The PDK used here is ASAP7 with modified .lib files: the timing, capacitance and power values were changed, while the .lef, .gds and wire RC files are unchanged. All results below are for the modified .lib, and differ from what the original PDK gives.

**src/rtl/dk_pkg.sv**
```systemverilog
// Shared types and helpers for the downlink serializer.
// Frame-state enum, frame-length and odd-parity functions.
package dk_pkg;

  typedef enum logic [1:0] {
    IDLE     = 2'd0,
    SEND     = 2'd1,
    WAIT_END = 2'd2
  } dk_state_e;

  // Order bit plus one parity bit per channel word.
  function automatic int frame_len(
    input int nch,
    input int word_w
  );
    return 1 + nch * (word_w + 1);
  endfunction

  // Zero-extension does not change the XOR, so one
  // wide argument serves every word width up to 64.
  function automatic logic odd_par(
    input logic [63:0] w
  );
    return ~^w;
  endfunction

endpackage

```
**src/rtl/dk_frame_shift.sv**
```systemverilog
// Frame snapshot and bit selector for the downlink stream.
// Ports: clk/rst, load_i + ch_i/ord_i snapshot, idx_i -> bit_o.
module dk_frame_shift
  import dk_pkg::*;
#(
  parameter int WORD_W = 16,
  parameter int NCH    = 2,
  parameter int CNT_W  = 6
) (
  input  logic                         clk,
  input  logic                         rst,
  input  logic                         load_i,
  input  logic [NCH-1:0][WORD_W-1:0]   ch_i,
  input  logic                         ord_i,
  input  logic [CNT_W-1:0]             idx_i,
  output logic                         bit_o
);

  logic [NCH-1:0][WORD_W-1:0] sh_q;
  logic                       ord_sh_q;

  always_ff @(posedge clk or posedge rst) begin
    if (rst) begin
      sh_q     <= '0;
      ord_sh_q <= 1'b0;
    end else if (load_i) begin
      sh_q     <= ch_i;
      ord_sh_q <= ord_i;
    end
  end

  logic [WORD_W-1:0] word;
  int                ch;
  int                pos;

  // Index 0 is the order bit; the rest splits into
  // channel (quotient) and bit slot (remainder), where
  // slot WORD_W is the parity bit.
  always_comb begin
    bit_o = ord_sh_q;
    word  = '0;
    ch    = 0;
    pos   = 0;
    if (idx_i != '0) begin
      pos = int'(idx_i) - 1;
      ch  = pos / (WORD_W + 1);
      pos = pos % (WORD_W + 1);
      for (int i = 0; i < NCH; i++) begin
        if (i == ch) word = sh_q[i];
      end
      if (pos == WORD_W) begin
        bit_o = odd_par(64'(word));
      end else begin
        bit_o = 1'b0;
        for (int j = 0; j < WORD_W; j++) begin
          if (j == WORD_W - 1 - pos) bit_o = word[j];
        end
      end
    end
  end

endmodule

```
**src/rtl/dk_downlink_serializer.sv**
```systemverilog
// Downlink telemetry serializer: live channel words + frame FSM.
// Ports: write/readback, DKSTRT/DKBSNC/DKEND in, serial + status out.
module dk_downlink_serializer
  import dk_pkg::*;
#(
  parameter  int WORD_W = 16,
  parameter  int NCH    = 2,
  localparam int CH_W   = (NCH > 1) ? $clog2(NCH) : 1
) (
  input  logic              clk,
  input  logic              rst,
  input  logic              wr_en,
  input  logic [CH_W-1:0]   wr_ch,
  input  logic [WORD_W-1:0] wr_data,
  input  logic              ord_wr,
  input  logic              ord_val,
  input  logic              dk_start,
  input  logic              dk_bsync,
  input  logic              dk_end,
  output logic              dk_data,
  output logic              dk_bvalid,
  output logic              busy,
  output logic              downrupt,
  output logic              abort,
  output logic              stale,
  input  logic [CH_W-1:0]   rd_ch,
  output logic [WORD_W-1:0] rd_data
);

  localparam int FL    = frame_len(NCH, WORD_W);
  localparam int CNT_W = $clog2(FL + 1);

  logic [NCH-1:0][WORD_W-1:0] ch_q;
  logic                       ord_q;
  logic [NCH-1:0]             fresh_q;
  logic [NCH-1:0]             wr_hit;

  dk_state_e        state_q;
  logic [CNT_W-1:0] cnt_q;
  logic             dk_data_q;
  logic             dk_bvalid_q;
  logic             downrupt_q;
  logic             abort_q;
  logic             stale_q;
  logic             load;
  logic             bit_nxt;

  assign load = (state_q == IDLE) && dk_start;

  always_comb begin
    wr_hit = '0;
    for (int i = 0; i < NCH; i++) begin
      wr_hit[i] = wr_en && (int'(wr_ch) == i);
    end
  end

  always_comb begin
    rd_data = '0;
    for (int i = 0; i < NCH; i++) begin
      if (int'(rd_ch) == i) rd_data = ch_q[i];
    end
  end

  // A write landing on the start edge re-arms its
  // fresh flag for the following frame.
  always_ff @(posedge clk or posedge rst) begin
    if (rst) begin
      ch_q    <= '0;
      ord_q   <= 1'b0;
      fresh_q <= '0;
    end else begin
      for (int i = 0; i < NCH; i++) begin
        if (wr_hit[i]) ch_q[i] <= wr_data;
      end
      if (ord_wr) ord_q <= ord_val;
      fresh_q <= (load ? '0 : fresh_q) | wr_hit;
    end
  end

  dk_frame_shift #(
    .WORD_W (WORD_W),
    .NCH    (NCH),
    .CNT_W  (CNT_W)
  ) u_shift (
    .clk    (clk),
    .rst    (rst),
    .load_i (load),
    .ch_i   (ch_q),
    .ord_i  (ord_q),
    .idx_i  (cnt_q),
    .bit_o  (bit_nxt)
  );

  always_ff @(posedge clk or posedge rst) begin
    if (rst) begin
      state_q     <= IDLE;
      cnt_q       <= '0;
      dk_data_q   <= 1'b0;
      dk_bvalid_q <= 1'b0;
      downrupt_q  <= 1'b0;
      abort_q     <= 1'b0;
      stale_q     <= 1'b0;
    end else begin
      dk_bvalid_q <= 1'b0;
      downrupt_q  <= 1'b0;
      abort_q     <= 1'b0;
      unique case (state_q)
        IDLE: begin
          if (dk_start) begin
            state_q <= SEND;
            cnt_q   <= '0;
            if (!(&fresh_q)) stale_q <= 1'b1;
          end
        end
        SEND: begin
          if (dk_end) begin
            state_q <= IDLE;
            abort_q <= 1'b1;
          end else if (dk_bsync) begin
            dk_data_q   <= bit_nxt;
            dk_bvalid_q <= 1'b1;
            cnt_q       <= cnt_q + 1'b1;
            if (cnt_q == CNT_W'(FL - 1)) begin
              state_q <= WAIT_END;
            end
          end
        end
        WAIT_END: begin
          if (dk_end) begin
            state_q    <= IDLE;
            downrupt_q <= 1'b1;
          end
        end
        default: state_q <= IDLE;
      endcase
    end
  end

  assign dk_data   = dk_data_q;
  assign dk_bvalid = dk_bvalid_q;
  assign downrupt  = downrupt_q;
  assign abort     = abort_q;
  assign stale     = stale_q;
  assign busy      = (state_q != IDLE);

endmodule
```
**config.mk**
```make
export PLATFORM = asap7
export DESIGN_NAME = dk_downlink_serializer
export DESIGN_NICKNAME = d
export VERILOG_FILES = /design/src/rtl/dk_pkg.sv /design/src/rtl/dk_frame_shift.sv /design/src/rtl/dk_downlink_serializer.sv
export SDC_FILE = /design/constraint.sdc
export NUM_CORES = 1
export LEC_CHECK = 0
export BC_NLDM_LIB_FILES = /design/modified/asap7sc7p5t_AO_RVT_FF_nldm_211120.lib /design/modified/asap7sc7p5t_INVBUF_RVT_FF_nldm_220122.lib /design/modified/asap7sc7p5t_OA_RVT_FF_nldm_211120.lib /design/modified/asap7sc7p5t_SIMPLE_RVT_FF_nldm_211120.lib /design/modified/asap7sc7p5t_SEQ_RVT_FF_nldm_220123.lib
export BUFFER_PORTS_ARGS = -buffer_cell BUFx4_ASAP7_75t_R
export CAP_MARGIN = 20
export CORE_MARGIN = 0.75
export CORE_UTILIZATION = 50
export CORNER = BC
export DETAILED_ROUTE_END_ITERATION = 10
export GPL_ROUTABILITY_DRIVEN = 0
export PLACE_DENSITY = 0.71
export SETUP_SLACK_MARGIN = 20.0
export SLEW_MARGIN = 20
export SYNTH_ARGS = -nofsm -noshare
export SYNTH_HDL_FRONTEND = slang
export SYNTH_SLANG_ARGS = --single-unit
```
**constraint.sdc**
```tcl
# times in ps, capacitances in fF
create_clock -name clk -period 700 [get_ports clk]
set_input_delay 140 -clock clk [delete_from_list [all_inputs] [get_ports clk]]
set_output_delay 140 -clock clk [all_outputs]
set_load 2 [all_outputs]
```
**asap7_excerpts/config.mk**
```make
# Excerpt of asap7/config.mk
# A value set with ?= is a default, which the design's own settings replace.
export DONT_USE_CELLS          = *x1p*_ASAP7* *xp*_ASAP7*
export DONT_USE_CELLS          += SDF* ICG*
export IO_PLACER_H             ?= M4
export IO_PLACER_V             ?= M5
export PLACE_DENSITY ?= 0.60
export MIN_ROUTING_LAYER       ?= M2
export MIN_CLK_ROUTING_LAYER   ?= M4
export MAX_ROUTING_LAYER       ?= M7
```
**asap7_excerpts/tech.lef**
```lef
# Excerpt of asap7/lef/asap7_tech_1x_201209.lef
LAYER M1
  TYPE ROUTING ;
  DIRECTION VERTICAL ;
  PITCH 0.036 ;
  WIDTH 0.018 ;
END M1
LAYER M2
  TYPE ROUTING ;
  DIRECTION HORIZONTAL ;
  WIDTH 0.018 ;
  PITCH 0.045 0.036 ;
END M2
LAYER M3
  TYPE ROUTING ;
  DIRECTION VERTICAL ;
  PITCH 0.036 ;
  WIDTH 0.018 ;
END M3
LAYER M4
  TYPE ROUTING ;
  DIRECTION HORIZONTAL ;
  PITCH 0.048 ;
  WIDTH 0.024 ;
END M4
LAYER M5
  TYPE ROUTING ;
  DIRECTION VERTICAL ;
  PITCH 0.048 ;
  WIDTH 0.024 ;
END M5
LAYER M6
  TYPE ROUTING ;
  DIRECTION HORIZONTAL ;
  PITCH 0.064 ;
  WIDTH 0.032 ;
END M6
LAYER M7
  TYPE ROUTING ;
  DIRECTION VERTICAL ;
  PITCH 0.064 ;
  WIDTH 0.032 ;
  TYPE ROUTING ;
  DIRECTION VERTICAL ;
END M7
# Excerpt of asap7/lef/asap7sc7p5t_28_R_1x_220121a.lef
SITE asap7sc7p5t
  CLASS CORE ;
  SIZE 0.054 BY 0.270 ;
END asap7sc7p5t
```
**asap7_excerpts/setRC.tcl**
```tcl
# Excerpt of asap7/setRC.tcl
# Resistance in kohm and capacitance in fF, per um of wire. Final timing uses extracted values instead.
set_layer_rc -layer M2 -resistance 4.62311E-02 -capacitance 1.84542E-01
set_layer_rc -layer M3 -resistance 3.63251E-02 -capacitance 1.53955E-01
set_layer_rc -layer M4 -resistance 2.03083E-02 -capacitance 1.89434E-01
set_layer_rc -layer M5 -resistance 1.93005E-02 -capacitance 1.71593E-01
set_layer_rc -layer M6 -resistance 1.18619E-02 -capacitance 1.76146E-01
set_layer_rc -layer M7 -resistance 1.25311E-02 -capacitance 1.47030E-01
set_wire_rc -signal -resistance 3.23151E-02 -capacitance 1.73323E-01
set_wire_rc -clock -resistance 5.13971E-02 -capacitance 1.44549E-01
```
**asap7_excerpts/modified/cells.lib**
```liberty
/* modified .lib: these are not the original PDK's values */
/* An excerpt, not the whole library; the values are the modified ones that the flow read. It holds,
   for a selection of cell families, the type with the most instances after synthesis of the first
   run. Some cells of the worst setup path after synthesis of the first run are included. Delay
   tables are given for some arcs of that path, cut to the rows and columns near its slews and
   loads. Of an arc's conditions, only those that set its delay on the path are kept. The other
   tables are samples, cut to their first index points. Units and nominal conditions, the same in
   each file, are given once. Everything else is left out. */
/* /design/modified/asap7sc7p5t_AO_RVT_FF_nldm_211120.lib (modified) */
library (asap7sc7p5t_AO_RVT_FF_nldm_211120) {
  delay_model : table_lookup;
  capacitive_load_unit (1,ff);
  leakage_power_unit : "1pW";
  time_unit : "1ps";
  voltage_unit : "1V";
  input_threshold_pct_fall : 50;
  input_threshold_pct_rise : 50;
  nom_voltage : 0.77;
  output_threshold_pct_fall : 50;
  output_threshold_pct_rise : 50;
  slew_lower_threshold_pct_fall : 10;
  slew_lower_threshold_pct_rise : 10;
  slew_upper_threshold_pct_fall : 90;
  slew_upper_threshold_pct_rise : 90;
  lu_table_template (delay_template_7x7_x1) {
    variable_1 : input_net_transition;
    variable_2 : total_output_net_capacitance;
  }
  cell (AO21x1_ASAP7_75t_R) {
    area : 0.08748;
    leakage_power () {
      value : 154.188;
    }
    pin (Y) {
      direction : output;
      function : "(A1 * A2) + (B)";
    }
    pin (A1) {
      direction : input;
      capacitance : 0.558007;
    }
    pin (A2) {
      direction : input;
      capacitance : 0.570756;
    }
    pin (B) {
      direction : input;
      capacitance : 0.571017;
    }
  }
  cell (AO32x1_ASAP7_75t_R) {
    area : 0.11664;
    pin (Y) {
      direction : output;
      function : "(A1 * A2 * A3) + (B1 * B2)";
      timing () {
        related_pin : "B1";
        timing_sense : positive_unate;
        timing_type : combinational;
        when : "(A1 * A2 * !A3 * B2)";
        cell_rise (delay_template_7x7_x1) {
          index_1 ("10, 20");
          index_2 ("0.72, 1.44");
          values ( \
            "30.9662, 35.6548", \
            "35.4758, 40.1559" \
          );
        }
      }
    }
    pin (A1) {
      direction : input;
      capacitance : 0.50034;
    }
    pin (A2) {
      direction : input;
      capacitance : 0.422763;
    }
    pin (A3) {
      direction : input;
      capacitance : 0.465703;
    }
    pin (B1) {
      direction : input;
      capacitance : 0.437318;
    }
    pin (B2) {
      direction : input;
      capacitance : 0.39878;
    }
  }
  cell (AOI21x1_ASAP7_75t_R) {
    area : 0.11664;
    pin (Y) {
      direction : output;
      function : "(!A1 * !B) + (!A2 * !B)";
      timing () {
        related_pin : "A2";
        timing_sense : negative_unate;
        timing_type : combinational;
        cell_rise (delay_template_7x7_x1) {
          index_1 ("20, 40, 80");
          index_2 ("0.72, 1.44, 2.88, 5.76");
          values ( \
            "17.8878, 21.573, 28.3293, 40.8017", \
            "22.2859, 26.7503, 34.612, 48.5427", \
            "28.7339, 34.3846, 44.2217, 60.8855" \
          );
        }
      }
    }
    pin (A1) {
      direction : input;
      capacitance : 1.11581;
    }
    pin (A2) {
      direction : input;
      capacitance : 0.980793;
    }
    pin (B) {
      direction : input;
      capacitance : 1.11746;
    }
  }
}
/* /design/modified/asap7sc7p5t_INVBUF_RVT_FF_nldm_220122.lib (modified) */
library (asap7sc7p5t_INVBUF_RVT_FF_nldm_211120) {
  lu_table_template (delay_template_7x7_x1) {
    variable_1 : input_net_transition;
    variable_2 : total_output_net_capacitance;
  }
  cell (BUFx2_ASAP7_75t_R) {
    area : 0.0729;
    leakage_power () {
      value : 240.931;
    }
    pin (Y) {
      direction : output;
      function : "A";
    }
    pin (A) {
      direction : input;
      capacitance : 0.600124;
    }
  }
  cell (BUFx4f_ASAP7_75t_R) {
    area : 0.11664;
    pin (Y) {
      direction : output;
      function : "A";
      timing () {
        related_pin : "A";
        timing_sense : positive_unate;
        timing_type : combinational;
        cell_fall (delay_template_7x7_x1) {
          index_1 ("40, 80, 160");
          index_2 ("5.76, 11.52");
          values ( \
            "40.5445, 47.0114", \
            "51.448, 58.2179", \
            "66.6133, 73.8059" \
          );
        }
      }
    }
    pin (A) {
      direction : input;
      capacitance : 1.13355;
    }
  }
  cell (INVx1_ASAP7_75t_R) {
    area : 0.04374;
    leakage_power () {
      value : 72.7341;
    }
    pin (Y) {
      direction : output;
      function : "!A";
      timing () {
        related_pin : "A";
        timing_sense : negative_unate;
        timing_type : combinational;
        cell_rise (delay_template_7x7_x1) {
          index_1 ("5, 10");
          index_2 ("0.72, 1.44");
          values ( \
            "5.40546, 7.46082", \
            "6.94372, 9.21103" \
          );
        }
      }
    }
    pin (A) {
      direction : input;
      capacitance : 0.615344;
    }
  }
}
/* /design/modified/asap7sc7p5t_OA_RVT_FF_nldm_211120.lib (modified) */
library (asap7sc7p5t_OA_RVT_FF_nldm_211120) {
  lu_table_template (delay_template_7x7_x1) {
    variable_1 : input_net_transition;
    variable_2 : total_output_net_capacitance;
  }
  power_lut_template (power_template_7x7_x1) {
    variable_1 : input_transition_time;
    variable_2 : total_output_net_capacitance;
  }
  cell (OA21x2_ASAP7_75t_R) {
    area : 0.10206;
    leakage_power () {
      value : 258.097;
    }
    pin (Y) {
      direction : output;
      function : "(A1 * B) + (A2 * B)";
      internal_power () {
        related_pin : "B";
        when : "(!A1 * A2)";
        rise_power (power_template_7x7_x1) {
          index_1 ("5, 10");
          index_2 ("1.44, 2.88, 5.76");
          values ( \
            "0.170247, 0.178126, 0.186905", \
            "0.165621, 0.172977, 0.182223" \
          );
        }
      }
    }
    pin (A1) {
      direction : input;
      capacitance : 0.568888;
    }
    pin (A2) {
      direction : input;
      capacitance : 0.596611;
    }
    pin (B) {
      direction : input;
      capacitance : 0.585415;
    }
  }
  cell (OAI21x1_ASAP7_75t_R) {
    area : 0.11664;
    pin (Y) {
      direction : output;
      function : "(!A1 * !A2) + (!B)";
      timing () {
        related_pin : "B";
        timing_sense : negative_unate;
        timing_type : combinational;
        when : "(!A1 * A2)";
        cell_rise (delay_template_7x7_x1) {
          index_1 ("10, 20");
          index_2 ("0.72, 1.44");
          values ( \
            "8.88635, 10.8994", \
            "11.5642, 14.3022" \
          );
        }
      }
    }
    pin (A1) {
      direction : input;
      capacitance : 1.14007;
    }
    pin (A2) {
      direction : input;
      capacitance : 0.992606;
    }
    pin (B) {
      direction : input;
      capacitance : 1.26858;
    }
  }
}
/* /design/modified/asap7sc7p5t_SIMPLE_RVT_FF_nldm_211120.lib (modified) */
library (asap7sc7p5t_SIMPLE_RVT_FF_nldm_250407) {
  lu_table_template (delay_template_7x7) {
    variable_1 : input_net_transition;
    variable_2 : total_output_net_capacitance;
  }
  power_lut_template (power_template_7x7) {
    variable_1 : input_transition_time;
    variable_2 : total_output_net_capacitance;
  }
  cell (AND2x2_ASAP7_75t_R) {
    area : 0.08748;
    cell_leakage_power : 239.44;
    leakage_power () {
      value : 239.44;
    }
    pin (Y) {
      direction : output;
      function : "(A * B)";
      timing () {
        related_pin : "A";
        timing_sense : positive_unate;
        timing_type : combinational;
        cell_rise (delay_template_7x7) {
          index_1 ("5, 10");
          index_2 ("1.44, 2.88, 5.76");
          values ( \
            "21.6965, 25.4116, 31.8201", \
            "23.1447, 26.8562, 33.2563" \
          );
        }
      }
    }
    pin (A) {
      direction : input;
      capacitance : 0.469387;
    }
    pin (B) {
      direction : input;
      capacitance : 0.478919;
    }
  }
  cell (MAJx2_ASAP7_75t_R) {
    area : 0.13122;
    cell_leakage_power : 169.45;
    leakage_power () {
      value : 169.45;
    }
    pin (Y) {
      direction : output;
      function : "(A * B) + (A * C) + (B * C)";
      timing () {
        related_pin : "A";
        timing_sense : positive_unate;
        timing_type : combinational;
        cell_rise (delay_template_7x7) {
          index_1 ("5, 10, 20");
          index_2 ("1.44, 2.88, 5.76");
          values ( \
            "21.0997, 24.3641, 29.9486", \
            "22.9335, 26.1929, 31.7637", \
            "26.5611, 29.8107, 35.3686" \
          );
        }
      }
    }
    pin (A) {
      direction : input;
      capacitance : 0.627085;
    }
    pin (B) {
      direction : input;
      capacitance : 1.18816;
    }
    pin (C) {
      direction : input;
      capacitance : 1.02321;
    }
  }
  cell (NAND2x1_ASAP7_75t_R) {
    area : 0.08748;
    cell_leakage_power : 169.413;
    leakage_power () {
      value : 169.413;
    }
    pin (Y) {
      direction : output;
      function : "(!A) + (!B)";
      timing () {
        related_pin : "A";
        timing_sense : negative_unate;
        timing_type : combinational;
        cell_rise (delay_template_7x7) {
          index_1 ("5, 10, 20");
          index_2 ("0.72, 1.44");
          values ( \
            "10.3916, 13.0746", \
            "12.5879, 15.287", \
            "16.4744, 19.6858" \
          );
        }
      }
      internal_power () {
        related_pin : "B";
        rise_power (power_template_7x7) {
          index_1 ("5, 10");
          index_2 ("0.72, 1.44, 2.88");
          values ( \
            "0.165755, 0.181224, 0.195377", \
            "0.151178, 0.164599, 0.180209" \
          );
        }
      }
    }
    pin (A) {
      direction : input;
      capacitance : 0.906343;
    }
    pin (B) {
      direction : input;
      capacitance : 0.907662;
    }
  }
  cell (NOR2x1_ASAP7_75t_R) {
    area : 0.08748;
    cell_leakage_power : 64.6808;
    leakage_power () {
      value : 64.6808;
    }
    pin (Y) {
      direction : output;
      function : "(!A * !B)";
      timing () {
        related_pin : "A";
        timing_sense : negative_unate;
        timing_type : combinational;
        cell_rise (delay_template_7x7) {
          index_1 ("5, 10");
          index_2 ("0.72, 1.44");
          values ( \
            "10.7772, 13.7777", \
            "12.713, 15.8093" \
          );
        }
      }
    }
    pin (A) {
      direction : input;
      capacitance : 1.01318;
    }
    pin (B) {
      direction : input;
      capacitance : 1.0269;
    }
  }
  cell (OR3x1_ASAP7_75t_R) {
    area : 0.08748;
    pin (Y) {
      direction : output;
      function : "(A) + (B) + (C)";
      timing () {
        related_pin : "A";
        timing_sense : positive_unate;
        timing_type : combinational;
        cell_fall (delay_template_7x7) {
          index_1 ("40, 80");
          index_2 ("0.72, 1.44");
          values ( \
            "39.7998, 43.7587", \
            "49.7339, 53.7729" \
          );
        }
      }
    }
    pin (A) {
      direction : input;
      capacitance : 0.594862;
    }
    pin (B) {
      direction : input;
      capacitance : 0.558;
    }
    pin (C) {
      direction : input;
      capacitance : 0.588104;
    }
  }
  cell (OR4x1_ASAP7_75t_R) {
    area : 0.10206;
    cell_leakage_power : 121.556;
    leakage_power () {
      value : 121.556;
    }
    pin (Y) {
      direction : output;
      function : "(A) + (B) + (C) + (D)";
    }
    pin (A) {
      direction : input;
      capacitance : 0.597806;
    }
    pin (B) {
      direction : input;
      capacitance : 0.558417;
    }
    pin (C) {
      direction : input;
      capacitance : 0.557224;
    }
    pin (D) {
      direction : input;
      capacitance : 0.573703;
    }
  }
  cell (TIEHIx1_ASAP7_75t_R) {
    area : 0.04374;
    cell_leakage_power : 2.35238;
    leakage_power () {
      value : 2.35238;
    }
    pin (H) {
      direction : output;
      function : "1";
    }
  }
  cell (XNOR2x2_ASAP7_75t_R) {
    area : 0.16038;
    cell_leakage_power : 324.167;
    leakage_power () {
      value : 324.167;
    }
    pin (Y) {
      direction : output;
      function : "(A * B) + (!A * !B)";
      timing () {
        related_pin : "A";
        timing_sense : non_unate;
        timing_type : combinational;
        cell_rise (delay_template_7x7) {
          index_1 ("5, 10");
          index_2 ("1.44, 2.88");
          values ( \
            "21.15, 23.4628", \
            "22.3285, 24.6468" \
          );
        }
      }
    }
    pin (A) {
      direction : input;
      capacitance : 1.13635;
    }
    pin (B) {
      direction : input;
      capacitance : 1.06506;
    }
  }
}
/* /design/modified/asap7sc7p5t_SEQ_RVT_FF_nldm_220123.lib (modified) */
library (asap7sc7p5t_SEQ_RVT_FF_nldm_220123) {
  lu_table_template (delay_template_7x7) {
    variable_1 : input_net_transition;
    variable_2 : total_output_net_capacitance;
  }
  power_lut_template (passive_power_template_7x1) {
    variable_1 : input_transition_time;
  }
  cell (DFFASRHQNx1_ASAP7_75t_R) {
    area : 0.37908;
    leakage_power () {
      value : 339.394;
    }
    pin (QN) {
      direction : output;
      function : "IQN";
      timing () {
        related_pin : "CLK";
        timing_sense : non_unate;
        timing_type : rising_edge;
        cell_fall (delay_template_7x7) {
          index_1 ("5, 10");
          index_2 ("2.88, 5.76");
          values ( \
            "59.8484, 72.1791", \
            "61.817, 74.1439" \
          );
        }
      }
    }
    pin (CLK) {
      direction : input;
      capacitance : 0.457868;
      internal_power () {
        when : "(!D * !RESETN * !SETN * !QN)";
        rise_power (passive_power_template_7x1) {
          index_1 ("5, 10, 20");
          values ( \
            "0.32112, 0.316474, 0.311973" \
          );
        }
      }
    }
    pin (D) {
      direction : input;
      capacitance : 0.56732;
    }
    pin (RESETN) {
      direction : input;
      capacitance : 0.730647;
    }
    pin (SETN) {
      direction : input;
      capacitance : 1.05966;
    }
    ff (IQN,IQNN) {
      clear : "!SETN";
      clocked_on : "CLK";
      next_state : "!D";
      preset : "!RESETN";
    }
  }
}
```
(results with the modified .lib)
Cells and area after synthesis of the first run, for the excerpt's cell types
cells by type
  library cell                   number  total area (sq um)
  DFFASRHQNx1                    81      30.705
  NAND2x1                        76      6.648
  OA21x2                         75      7.654
  INVx1                          44      1.925
  AO21x1                         30      2.624
  OR4x1                          27      2.756
  BUFx2                          25      1.822
  AND2x2                         20      1.750
  AOI21x1                        18      2.100
  OR3x1                          18      1.575
  XNOR2x2                        16      2.566
  NOR2x1                         9       0.787
  OAI21x1                        7       0.816
  AO32x1                         3       0.350
  BUFx4f                         2       0.233
  MAJx2                          1       0.131
  TIEHIx1                        1       0.044
  types not in the excerpt (17)  64      7.888
  total                          517     72.375

Worst setup path after synthesis of the first run, arc by arc
OpenSTA, ideal clock, no wires.

launch
  kind = register -> register
  clock arrival at the launching flip-flop = 0.0 ps

arcs
  library cell  arc        edge in and out  input transition (ps)  output load (fF)  cell delay (ps)
  DFFASRHQNx1   CLK to QN  rise to fall     0.0                    4.79              66.1
  BUFx4f        A to Y     fall to fall     45.9                   7.16              43.7
  AOI21x1       A2 to Y    fall to rise     22.5                   1.70              23.4
  AO21x1        A2 to Y    rise to rise     29.5                   1.81              34.8
  AOI221x1      A2 to Y    rise to fall     24.6                   2.79              41.9
  OR3x1         A to Y     fall to fall     71.0                   1.27              50.6
  OAI21x1       B to Y     fall to rise     19.0                   0.47              10.4
  AO221x1       C to Y     rise to rise     21.8                   0.44              29.4
  AO32x1        B1 to Y    rise to rise     14.1                   0.55              31.7
  OR3x1         B to Y     rise to rise     15.3                   0.52              18.7
  OA22x2        B1 to Y    rise to rise     8.9                    0.57              24.8

at the end point
  arrival = 375.5 ps
  required time = 680.9 ps
  setup slack = 305.4 ps

(results with the modified .lib)
==> reports/metrics.csv, run 1 <==
metric,value,unit
H-Tree Level Count,3,
drt wl/cell,1.861,um
Row Count,44,
pwr dens,6894,nW/um2
vias,5063,
crit share post-route,70.49,%
chip height,13.53,um
cell mode on critical path,OR3x1,
Post-Synthesis Cells,517,
final-report hold violation count,0,
WP data required,768,ps
initial core utilization,50.82,%
Unique masters post-synth,34,
root buffer cell,BUFx4,
RR Startpoint,cnt_q[4],
Crit-path slowest cell,DFFASRHQNx1,
simple-gate portion of the synthesized area,21.76,%
M4 Use GR,1.574,%
CTS Buf Count,9,
worst-path cell chain,AO31x2 > NAND2x2 > OA211x2 > OR3x1 > OAI21x1 > AO221x1 > AO32x1 > OR3x1 > OA22x2,
Hold Slack,50.62,ps
largest family of logic cells by synthesized area,compound AO/OA/AOI/OAI gates,
post-CTS setup buffer count,0,
gr busiest metal,M2,
sequential-to-total area share from yosys stat,42.43,%
antenna fix cells,0,
Setup Crit Path Kind,flop to flop,
max-cap violations,0,
top-count cell post-synth,DFFASRHQNx1,
Hold Path Class,flop to flop,
Post-synth top flop,DFFASRHQNx1,
Synth area leaders,"DFFASRHQNx1 42%, OA21x2 11%, NAND2x1 9.2%, OR4x1 3.8%, AO21x1 3.6%",
crit-path max FO,25,
RSZ-0062 raised after global routing,no,
Crit path depth,9,
Die ar.,183.1,um2
startpoint types,flop,
top post-synthesis cells by count,"81 x DFFASRHQNx1, 76 x NAND2x1, 75 x OA21x2",
Final nets,651,
port buffer count,47,
clk_skew,5.709,ps
worst reg-to-reg path cell count,9,
async set-reset flop share out of synthesis,100.0,%
Worst EP arrival,561,ps
PostCTS Resize Cnt,0,
Max rail drop VDD,0.001500,V
FF-to-FF setup slack,207,ps
top cell type's share of synthesized area,42.43,%
vias per inst,7.052,
M2 Use GR,21.85,%
Tmin final,493.5,ps
share of cells above drive strength 1,33.65,%
first-pass GRT wire length,2.148,mm
worst path bufs/invs,0,
Total Routing Usage GR,9.150,%
mean post-synth cell area,0.1400,um2
Netlist Area Pre-Place,72.38,um2
cts hold-fix bufs,0,
Clock Latency Late Sink,84,ps
biggest area consumer among synthesized cells,DFFASRHQNx1,
LEAKAGE,94.49,nW
xor/xnor share of the synthesized area,4.230,%
Final setup violation count,0,
I/O pin count,48,
CP max stage delay,129,ps
CTS sink cnt,81,
FMAX,2027,MHz
setup TNS,0,ps
vias in the first global route,4602,
max-slew violation count,0,
core region area,142.4,um2
dpl hpwl,967.5,um
"CP delay by family, top",compound AO/OA/AOI/OAI gates,
Compound-Gate Fraction of Synth Area,24.32,%
routed wire length,1.336,mm
Worst setup endpoint,dk_data,
CTS max path bufs,2,
clk slew on worst S/H paths,31,ps
status,completed,
reg2reg end,dk_data,
gr ovfl total,0,
CTS tree,done,
# DRC,0,
Initial DRC Count,114,
Setup crit end kind,flop,
adder-cell share of the synthesized area,0.1813,%
Worst-Margin Slew,234.0,ps
post-route ant nets,0,
#FFs+latches synth,81,
DR pass1 iterations,4,
Syn. warnings,1,
Worst Setup SP,cnt_q[4],
Die W,13.53,um
Area Overhead vs Synth,14.22,%
Slew HR,26.89,%
largest net degree at the start of global routing,64,
M3 usage,18.41,%
[how the worst min path moves through the flow]
stage                       to  slack (ps)        from  depth (start not counted)
CTS                 fresh_q[1]          51  fresh_q[1]                          1
global placement    fresh_q[1]          50  fresh_q[1]                          1
floorplan           fresh_q[1]          48  fresh_q[1]                          1
global route        fresh_q[0]          52  fresh_q[0]                          1
detailed placement  fresh_q[1]          51  fresh_q[1]                          1
finish              fresh_q[0]          51  fresh_q[0]                          1
[cell usage in the layout (no fill, tap or decap), drive strengths merged]
master,synthesis,routed
AO31,1,1
NAND2,77,77
OA222,1,1
OR4,27,27
OAI21,7,7
OA22,3,3
AO32,3,3
AOI22,1,1
INV,44,48
OR3,18,18
OAI22,4,4
MAJ,1,1
OA211,17,17
XNOR2,17,17
OR2,6,6
XOR2,2,2
NOR2,9,9
AND2,20,20
AND4,1,1
DFFASRHQN,81,81
AND3,13,13
AO221,2,2
OA21,75,75
NAND3,2,2
TIEHI,1,81
AOI21,18,18
BUF,35,64
AOI221,1,1
AO21,30,30
[cells by family after synthesis]
| family | count (synthesis) |
|---|---|
| AO/OA/AOI/OAI | 163 |
| other | 1 |
| AND/OR/NAND/NOR | 173 |
| buffers and inverters | 79 |
| adder cells (fa/ha/maj) | 1 |
| flip-flops | 81 |
| XOR/XNOR | 19 |
[registers in the layout (all words and copies together) (netlist names)]
| register | count |
|---|---|
| ch_q | 32 |
| u_shift.sh_q | 32 |
| cnt_q | 6 |
| fresh_q | 2 |
| state_q | 2 |
| abort | 1 |
| dk_bvalid | 1 |
| dk_data | 1 |
| downrupt | 1 |
| ord_q | 1 |
| stale | 1 |
| u_shift.ord_sh_q | 1 |
[stage by stage]
stage                     instances  utilization (%)  area, um2  total power [mW]  setup slack, ps
after detailed placement        702            56.62      80.64            0.4487            219.3
after global placement          700            56.42      80.35            0.4458            226.1
final                           718            58.05      82.67            0.5699            206.5
after global routing            718            58.05      82.67            0.5887            193.4
after CTS                       718            58.05      82.67            0.5710            212.5
after floorplan                 597                -      75.87            0.4136            305.4
[per-layer routing]
metal	wire, um	vias up
M7	0	-
M6	0	0
M5	33	0
M4	95	41
M3	673	281
M2	533	2840
M1	-	1901
[cell type report]
type | count | area [um2]
clock buffers | 12 | 1.677
clock inverters | 4 | 0.3499
fillers | 771 | 59.75
inverters | 44 | 1.939
multi-input cells | 356 | 36.54
flip-flops and latches | 81 | 30.71
well taps | 88 | 2.566
tie cells | 81 | 3.543
repair buffers | 52 | 5.351
[where the power goes]
group | leakage [nW] | switching (mW) | internal (mW)
clock network | 4.53 | 0.0613 | 0.0636
logic | 72.5 | 0.107 | 0.118
registers | 17.5 | 0.0339 | 0.186
No activity file was read; power rests on OpenSTA's default activity.
==> run 2: changes to the inputs <==
--- a/config.mk
+++ b/config.mk
@@ -13,7 +13,7 @@
 export CORNER = BC
 export DETAILED_ROUTE_END_ITERATION = 10
 export GPL_ROUTABILITY_DRIVEN = 0
-export PLACE_DENSITY = 0.71
+export PLACE_DENSITY = 0.73
 export SETUP_SLACK_MARGIN = 20.0
 export SLEW_MARGIN = 20
 export SYNTH_ARGS = -nofsm -noshare
==> constraint.sdc (replaced) <==
# times in ps, capacitances in fF
create_clock -name clk -period 440 [get_ports clk]
set_input_delay 88 -clock clk [delete_from_list [all_inputs] [get_ports clk]]
set_output_delay 88 -clock clk [all_outputs]
set_load 2 [all_outputs]
(results with the modified .lib)
==> run 2 against run 1 <==
  * Non-clock buffer count up 22
  * Global-route usage up 0.41 points
  * Worst setup slack lost 180 ps
  * Critical path depth grew 1
  * Final cell count up 3.2%
  * Total power rose by 59%
  * First-iteration DRC count rose by 62%
  * Critical path type unchanged
  * Critical endpoint unchanged
==> reports/metrics.csv, run 2 (synthesis gave the netlist of run 1 again) <==
metric,value,unit,change
CTS max path bufs,2,,unchanged
I/O pin count,48,,unchanged
"commonest cells after routing, fill and taps aside","81 x DFFASRHQNx1, 81 x TIEHIx1, 77 x NAND2x1",,"was 81 x DFFASRHQNx1, 81 x TIEHIx1, 76 x NAND2x1"
H-Tree Level Count,3,,unchanged
post-route ant nets,0,,unchanged
Crit path depth,10,,was 9
part of the power in registers,37.6,%,was 38.6%
Top Layer Used,M5,,unchanged
FF-to-FF setup slack,27,ps,was 207 ps
crit-path max FO,6,,was 25
Total Routing Usage GR,9.560,%,was 9.150%
Initial DRC Count,185,,was 114
antenna fix cells,0,,unchanged
CTS Buf Count,9,,unchanged
max-cap violations,0,,unchanged
Sw Pwr,0.3229,mW,was 0.2022 mW
Crit-path slowest cell,DFFASRHQNx1,,unchanged
Final setup violation count,0,,unchanged
Clock Latency Late Sink,84,ps,about the same
Slew HR,38.94,%,was 26.89%
Switching Fraction,35.56,%,was 35.47%
FMAX,2421,MHz,was 2027 MHz
logic gate share of total power,42.4,%,was 39.5%
clk slew on worst S/H paths,30,ps,was 31 ps
chip height,13.53,um,unchanged
CTS sink cnt,81,,unchanged
routed wire length,1.377,mm,was 1.336 mm
worst reg-to-reg path cell count,10,,was 9
M3 Wirelength,719,um,was 673 um
# DRC,0,,unchanged
core region area,142.4,um2,unchanged
vias in the first global route,4643,,was 4602
initial core utilization,50.82,%,unchanged
Hold Path Class,input pin to flop,,was flop to flop
crit share post-route,93.86,%,was 70.49%
status,completed,,unchanged
WP data required,507,ps,was 768 ps
"CP delay by family, top",compound AO/OA/AOI/OAI gates,,unchanged
drt wl/cell,1.858,um,was 1.861 um
worst path bufs/invs,1,,was 0
Max rail drop VDD,0.002316,V,was 0.001500 V
final core occ,59.69,%,was 58.05%
clk_skew,5.242,ps,was 5.709 ps
pwr dens,10680,nW/um2,was 6894 nW/um2
largest registers,"ch_q x32, u_shift.sh_q x32, cnt_q x6",,unchanged
Die W,13.53,um,unchanged
Area Overhead vs Synth,17.47,%,was 14.22%
root buffer cell,BUFx4,,unchanged
gr ovfl total,0,,unchanged
Hold Path Cell Cnt,2,,was 1
max-slew violation count,0,,unchanged
Worst-Margin Slew,195.4,ps,was 234.0 ps
RSZ-0062 raised after global routing,no,,unchanged
worst-path cell chain,BUFx3 > AND4x1 > AO21x1 > AOI221x1 > OR3x1 > OAI21x1 > AO221x1 > AO32x1 > OR3x1 > OA22x2,,was AO31x2 > NAND2x2 > OA211x2 > OR3x1 > OAI21x1 > AO221x1 > AO32x1 > OR3x1 > OA22x2
Worst setup endpoint,dk_data,,unchanged
Setup Crit Path Kind,flop to flop,,unchanged
share of cells above drive strength 1,36.60,%,was 33.65%
clock network fraction of design power,20.0,%,was 21.9%
startpoint types,flop,,unchanged
Row Count,44,,unchanged
CTS tree,done,,unchanged
Final nets,674,,was 651
Setup crit end kind,flop,,unchanged
DR pass1 iterations,4,,unchanged
Die ar.,183.1,um2,unchanged
port buffer count,47,,unchanged
Worst Setup SP,cnt_q[2],,was cnt_q[4]
largest net degree at the start of global routing,54,,was 64
LEAKAGE,104.5,nW,was 94.49 nW
reg2reg end,dk_data,,unchanged
CP max stage delay,80,ps,was 129 ps
dpl hpwl,985.5,um,was 967.5 um
internal power,0.5851,mW,was 0.3676 mW
cell mode on critical path,OR3x1,,unchanged
Tmin final,413.0,ps,was 493.5 ps
setup TNS,0,ps,unchanged
final-report hold violation count,0,,unchanged
RR Startpoint,cnt_q[2],,was cnt_q[4]
vias per inst,6.947,,was 7.052
vias,5148,,was 5063
PnR Total Power,0.9082,mW,was 0.5699 mW
M4 routed WL,103,um,was 95 um
DRT M2 WL,526,um,was 533 um
Worst EP arrival,480,ps,was 561 ps
first-pass GRT wire length,2.226,mm,was 2.148 mm
-- run 2: cell count changes in the layout (fill, tap and decap cells not counted), moves of 2 or more --
| cell | change |
|---|---|
| BUFx6f | +4 |
| INVx1 | -2 |
| INVx3 | -2 |
| BUFx2 | +2 |
| INVx2 | +2 |
| BUFx3 | +17 |
-- run 2: worst min path at each step --
stage | start | end
after floorplan | fresh_q[1] | fresh_q[1]
after global placement | fresh_q[1] | fresh_q[1]
after detailed placement | fresh_q[1] | fresh_q[1]
after CTS | dk_end | state_q[1]
after global routing | dk_end | state_q[1]
final | dk_end | state_q[1]
-- run 2: cell type report --
| cell class | count | area [um2] |
|---|---|---|
| Fill cell | 763 | 57.40 |
| Clock buffer | 14 | 1.633 |
| Timing Repair Buffer | 74 | 7.465 |
| Tie cell | 81 | 3.543 |
| Tap cell | 88 | 2.566 |
| Multi-Input combinational cell | 357 | 36.93 |
| Inverter | 44 | 1.968 |
| Sequential cell | 81 | 30.71 |
| Clock inverter | 2 | 0.2041 |
-- run 2: layer usage --
metal | vias up | global-route usage [%]
M6 | 0 | 0
M5 | 0 | 2.137
M1 | 1948 | -
M3 | 253 | 19.65
M4 | 36 | 2.771
M7 | - | 0
M2 | 2911 | 22.00
-- run 2: power groups by stage --
stage / combinational, mW / sequential [mW] / clock [mW]
floorplan: 0.318 / 0.340 / 0
global placement: 0.369 / 0.346 / 0
detailed placement: 0.373 / 0.347 / 0
CTS: 0.374 / 0.340 / 0.184
global route: 0.402 / 0.345 / 0.191
finish: 0.385 / 0.341 / 0.182
-- run 2: per-stage QoR --
stage / setup WS [ps] / hold WS [ps] / cells / instance area [um2]
final: 27.01 / 24.57 / 741 / 85.02
after global routing: 17.69 / 19.20 / 741 / 85.02
after CTS: 22.41 / 23.56 / 728 / 83.35
after detailed placement: 15.74 / 50.65 / 710 / 81.28
after floorplan: 45.40 / 48.32 / 597 / 75.87
after global placement: 21.90 / 49.92 / 710 / 81.28
-- run 2: repair_timing --
action | 4_1_cts | 5_1_grt
resized for setup | 1 | 9
setup buffers | 2 | 12
setup endpoints to repair | 1 | 1
pin swaps | 0 | 5
cloned | 0 | 1
hold buffers | 0 | 0
==> run 3: changes to the inputs <==
--- a/config.mk
+++ b/config.mk
@@ -8,12 +8,14 @@
 export BC_NLDM_LIB_FILES = /design/modified/asap7sc7p5t_AO_RVT_FF_nldm_211120.lib /design/modified/asap7sc7p5t_INVBUF_RVT_FF_nldm_220122.lib /design/modified/asap7sc7p5t_OA_RVT_FF_nldm_211120.lib /design/modified/asap7sc7p5t_SIMPLE_RVT_FF_nldm_211120.lib /design/modified/asap7sc7p5t_SEQ_RVT_FF_nldm_220123.lib
 export BUFFER_PORTS_ARGS = -buffer_cell BUFx4_ASAP7_75t_R
 export CAP_MARGIN = 20
+export CELL_PAD_IN_SITES_DETAIL_PLACEMENT = 0
+export CELL_PAD_IN_SITES_GLOBAL_PLACEMENT = 1
 export CORE_MARGIN = 0.75
-export CORE_UTILIZATION = 50
+export CORE_UTILIZATION = 44
 export CORNER = BC
 export DETAILED_ROUTE_END_ITERATION = 10
 export GPL_ROUTABILITY_DRIVEN = 0
-export PLACE_DENSITY = 0.73
+export PLACE_DENSITY_LB_ADDON = 0.1
 export SETUP_SLACK_MARGIN = 20.0
 export SLEW_MARGIN = 20
 export SYNTH_ARGS = -nofsm -noshare
(results with the modified .lib)
==> run 3 against run 2 <==
  * Routed wire length grew 5.3%
  * Clock power shrank 13%
  * Sequential power is essentially flat
  * First-iteration DRC count shrank 36%
  * Worst hold slack gained 1.3 ps
  * Worst setup slack lost 2.5 ps
  * Die area grew 12%
  * Final area shrank 0.45%
  * Non-clock buffer count shrank 3
  * Largest power group unchanged
==> reports/metrics.csv, run 3 (synthesis gave the netlist of run 1 again) <==
metric,value,unit,change
max-slew violation count,0,,unchanged
root buffer cell,BUFx4,,unchanged
Die W,14.33,um,was 13.53 um
clock network fraction of design power,18.0,%,was 20.0%
antenna fix cells,0,,unchanged
reg2reg end,dk_data,,unchanged
gr ovfl total,0,,unchanged
Tmin final,415.5,ps,was 413.0 ps
DRT M2 WL,612,um,was 526 um
Sw Pwr,0.3159,mW,was 0.3229 mW
Placed Area,81.69,um2,was 81.28 um2
worst reg-to-reg path cell count,9,,was 10
Switching Fraction,35.91,%,was 35.56%
Final setup violation count,0,,unchanged
part of the power in registers,38.7,%,was 37.6%
worst-path cell chain,AND3x2 > OR4x1 > OA211x2 > OR3x1 > OAI21x1 > AO221x1 > AO32x1 > OR3x1 > OA22x2,,was BUFx3 > AND4x1 > AO21x1 > AOI221x1 > OR3x1 > OAI21x1 > AO221x1 > AO32x1 > OR3x1 > OA22x2
routed wire length,1.450,mm,was 1.377 mm
Initial DRC Count,118,,was 185
internal power,0.5638,mW,was 0.5851 mW
Worst-Margin Slew,192.1,ps,was 195.4 ps
WP data required,505,ps,was 507 ps
clk_skew,5.596,ps,was 5.242 ps
logic gate share of total power,43.3,%,was 42.4%
dpl hpwl,1.050,mm,was 985.5 um
"commonest cells after routing, fill and taps aside","81 x DFFASRHQNx1, 81 x TIEHIx1, 76 x NAND2x1",,"was 81 x DFFASRHQNx1, 81 x TIEHIx1, 77 x NAND2x1"
core region area,162.4,um2,was 142.4 um2
setup TNS,0,ps,unchanged
Max rail drop VDD,0.002264,V,was 0.002316 V
Hold Path Class,input pin to asynchronous set/reset pin,,was input pin to flop
Multi-input gate area,36.90,um2,was 36.93 um2
pwr dens,10390,nW/um2,was 10680 nW/um2
Final WS setup,24.46,ps,was 27.01 ps
CTS Buf Count,9,,unchanged
final-report hold violation count,0,,unchanged
share of cells above drive strength 1,36.31,%,was 36.60%
PnR Total Power,0.8798,mW,was 0.9082 mW
Slew HR,39.97,%,was 38.94%
CTS sink cnt,81,,unchanged
cts hold-fix bufs,0,,unchanged
M4 routed WL,94,um,was 103 um
M3 Wirelength,705,um,was 719 um
RSZ-0062 raised after global routing,yes,,was no
drt wl/cell,1.949,um,was 1.858 um
port buffer count,47,,unchanged
largest net degree at the start of global routing,40,,was 54
largest registers,"ch_q x32, u_shift.sh_q x32, cnt_q x6",,unchanged
Area Overhead vs Synth,16.94,%,was 17.47%
Total Routing Usage GR,8.728,%,was 9.560%
DR pass1 iterations,4,,unchanged
crit share post-route,94.44,%,was 93.86%
Clock Latency Late Sink,83,ps,was 84 ps
FF/Latch Area,30.71,um2,unchanged
LEAKAGE,102.2,nW,was 104.5 nW
Placement Setup Slack,12.99,ps,was 15.74 ps
RR Startpoint,cnt_q[2],,unchanged
CTS tree,done,,unchanged
fill count,910,,was 763
Worst EP arrival,481,ps,was 480 ps
initial core utilization,44.56,%,was 50.82%
Setup Crit Path Kind,flop to flop,,unchanged
# DRC,0,,unchanged
chip height,14.33,um,was 13.53 um
FMAX,2407,MHz,was 2421 MHz
CP max stage delay,90,ps,was 80 ps
Die ar.,205.2,um2,was 183.1 um2
fin area,84.64,um2,was 85.02 um2
vias per inst,7.007,,was 6.947
crit-path max FO,14,,was 6
vias in the first global route,4800,,was 4643
clk slew on worst S/H paths,30,ps,about the same
Row Count,47,,was 44
CTS max path bufs,2,,unchanged
status,completed,,unchanged
max-cap violations,0,,unchanged
vias,5213,,was 5148
post-route ant nets,0,,unchanged
Final nets,671,,was 674
Crit-path slowest cell,DFFASRHQNx1,,unchanged
cell mode on critical path,OR3x1,,unchanged
startpoint types,flop,,unchanged
FF-to-FF setup slack,24,ps,was 27 ps
final core occ,52.11,%,was 59.69%
I/O pin count,48,,unchanged
H-Tree Level Count,3,,unchanged
first-pass GRT wire length,2.339,mm,was 2.226 mm
Setup crit end kind,flop,,unchanged
run 3: layout make-up:
type,count,area share (%)
Sequential cell,81,36.28
Inverter,44,2.291
Tie cell,81,4.186
Clock buffer,14,1.637
Clock inverter,2,0.1895
Multi-Input combinational cell,357,43.60
Timing Repair Buffer,71,8.579
Tap cell,94,3.239
run 3: repair_timing:
action,in CTS,in global routing
gates cloned,0,1
resized for setup,3,5
setup buffers,4,5
setup endpoints to repair,1,1
pin swaps,0,10
hold endpoints to repair,0,0
run 3: per-stage QoR:
stage | instances | hold WS, ps
floorplan | 597 | 48.32
global placement | 718 | 49.96
detailed placement | 718 | 50.43
CTS | 738 | 24.57
global route | 744 | 20.40
finish | 744 | 25.85
run 3: routing by layer:
layer  share of wire [%]  global-route usage (%)  vias to the layer above
M2                    42                   20.91                     2955
M4                   6.5                   2.054                       43
M6                     0                       0                        0
M5                   2.6                   2.468                        0
M1                     -                       -                     1941
M7                     0                       0                        -
M3                    49                   17.20                      274
run 3: critical path: cells and delay by family, from the launching register on:
family | cells | cell delay, ps
simple gates | 4 | 158
compound gates | 5 | 147
flops | 1 | 90
run 3: worst max path at each step:
stage	from	to	slack, ps	cells after the start
finish	cnt_q[2]	dk_data	24	9
global route	cnt_q[4]	dk_data	16	10
CTS	cnt_q[4]	dk_data	22	9
detailed placement	cnt_q[2]	dk_data	13	9
global placement	cnt_q[2]	dk_data	18	9
floorplan	cnt_q[3]	dk_data	45	10
run 3: power groups by stage:
| stage | Sequential (mW) | Clock (mW) | Combinational (mW) |
|---|---|---|---|
| floorplan | 0.340 | 0 | 0.318 |
| global placement | 0.348 | 0 | 0.369 |
| detailed placement | 0.349 | 0 | 0.372 |
| CTS | 0.341 | 0.161 | 0.381 |
| global route | 0.344 | 0.169 | 0.399 |
| finish | 0.340 | 0.158 | 0.381 |
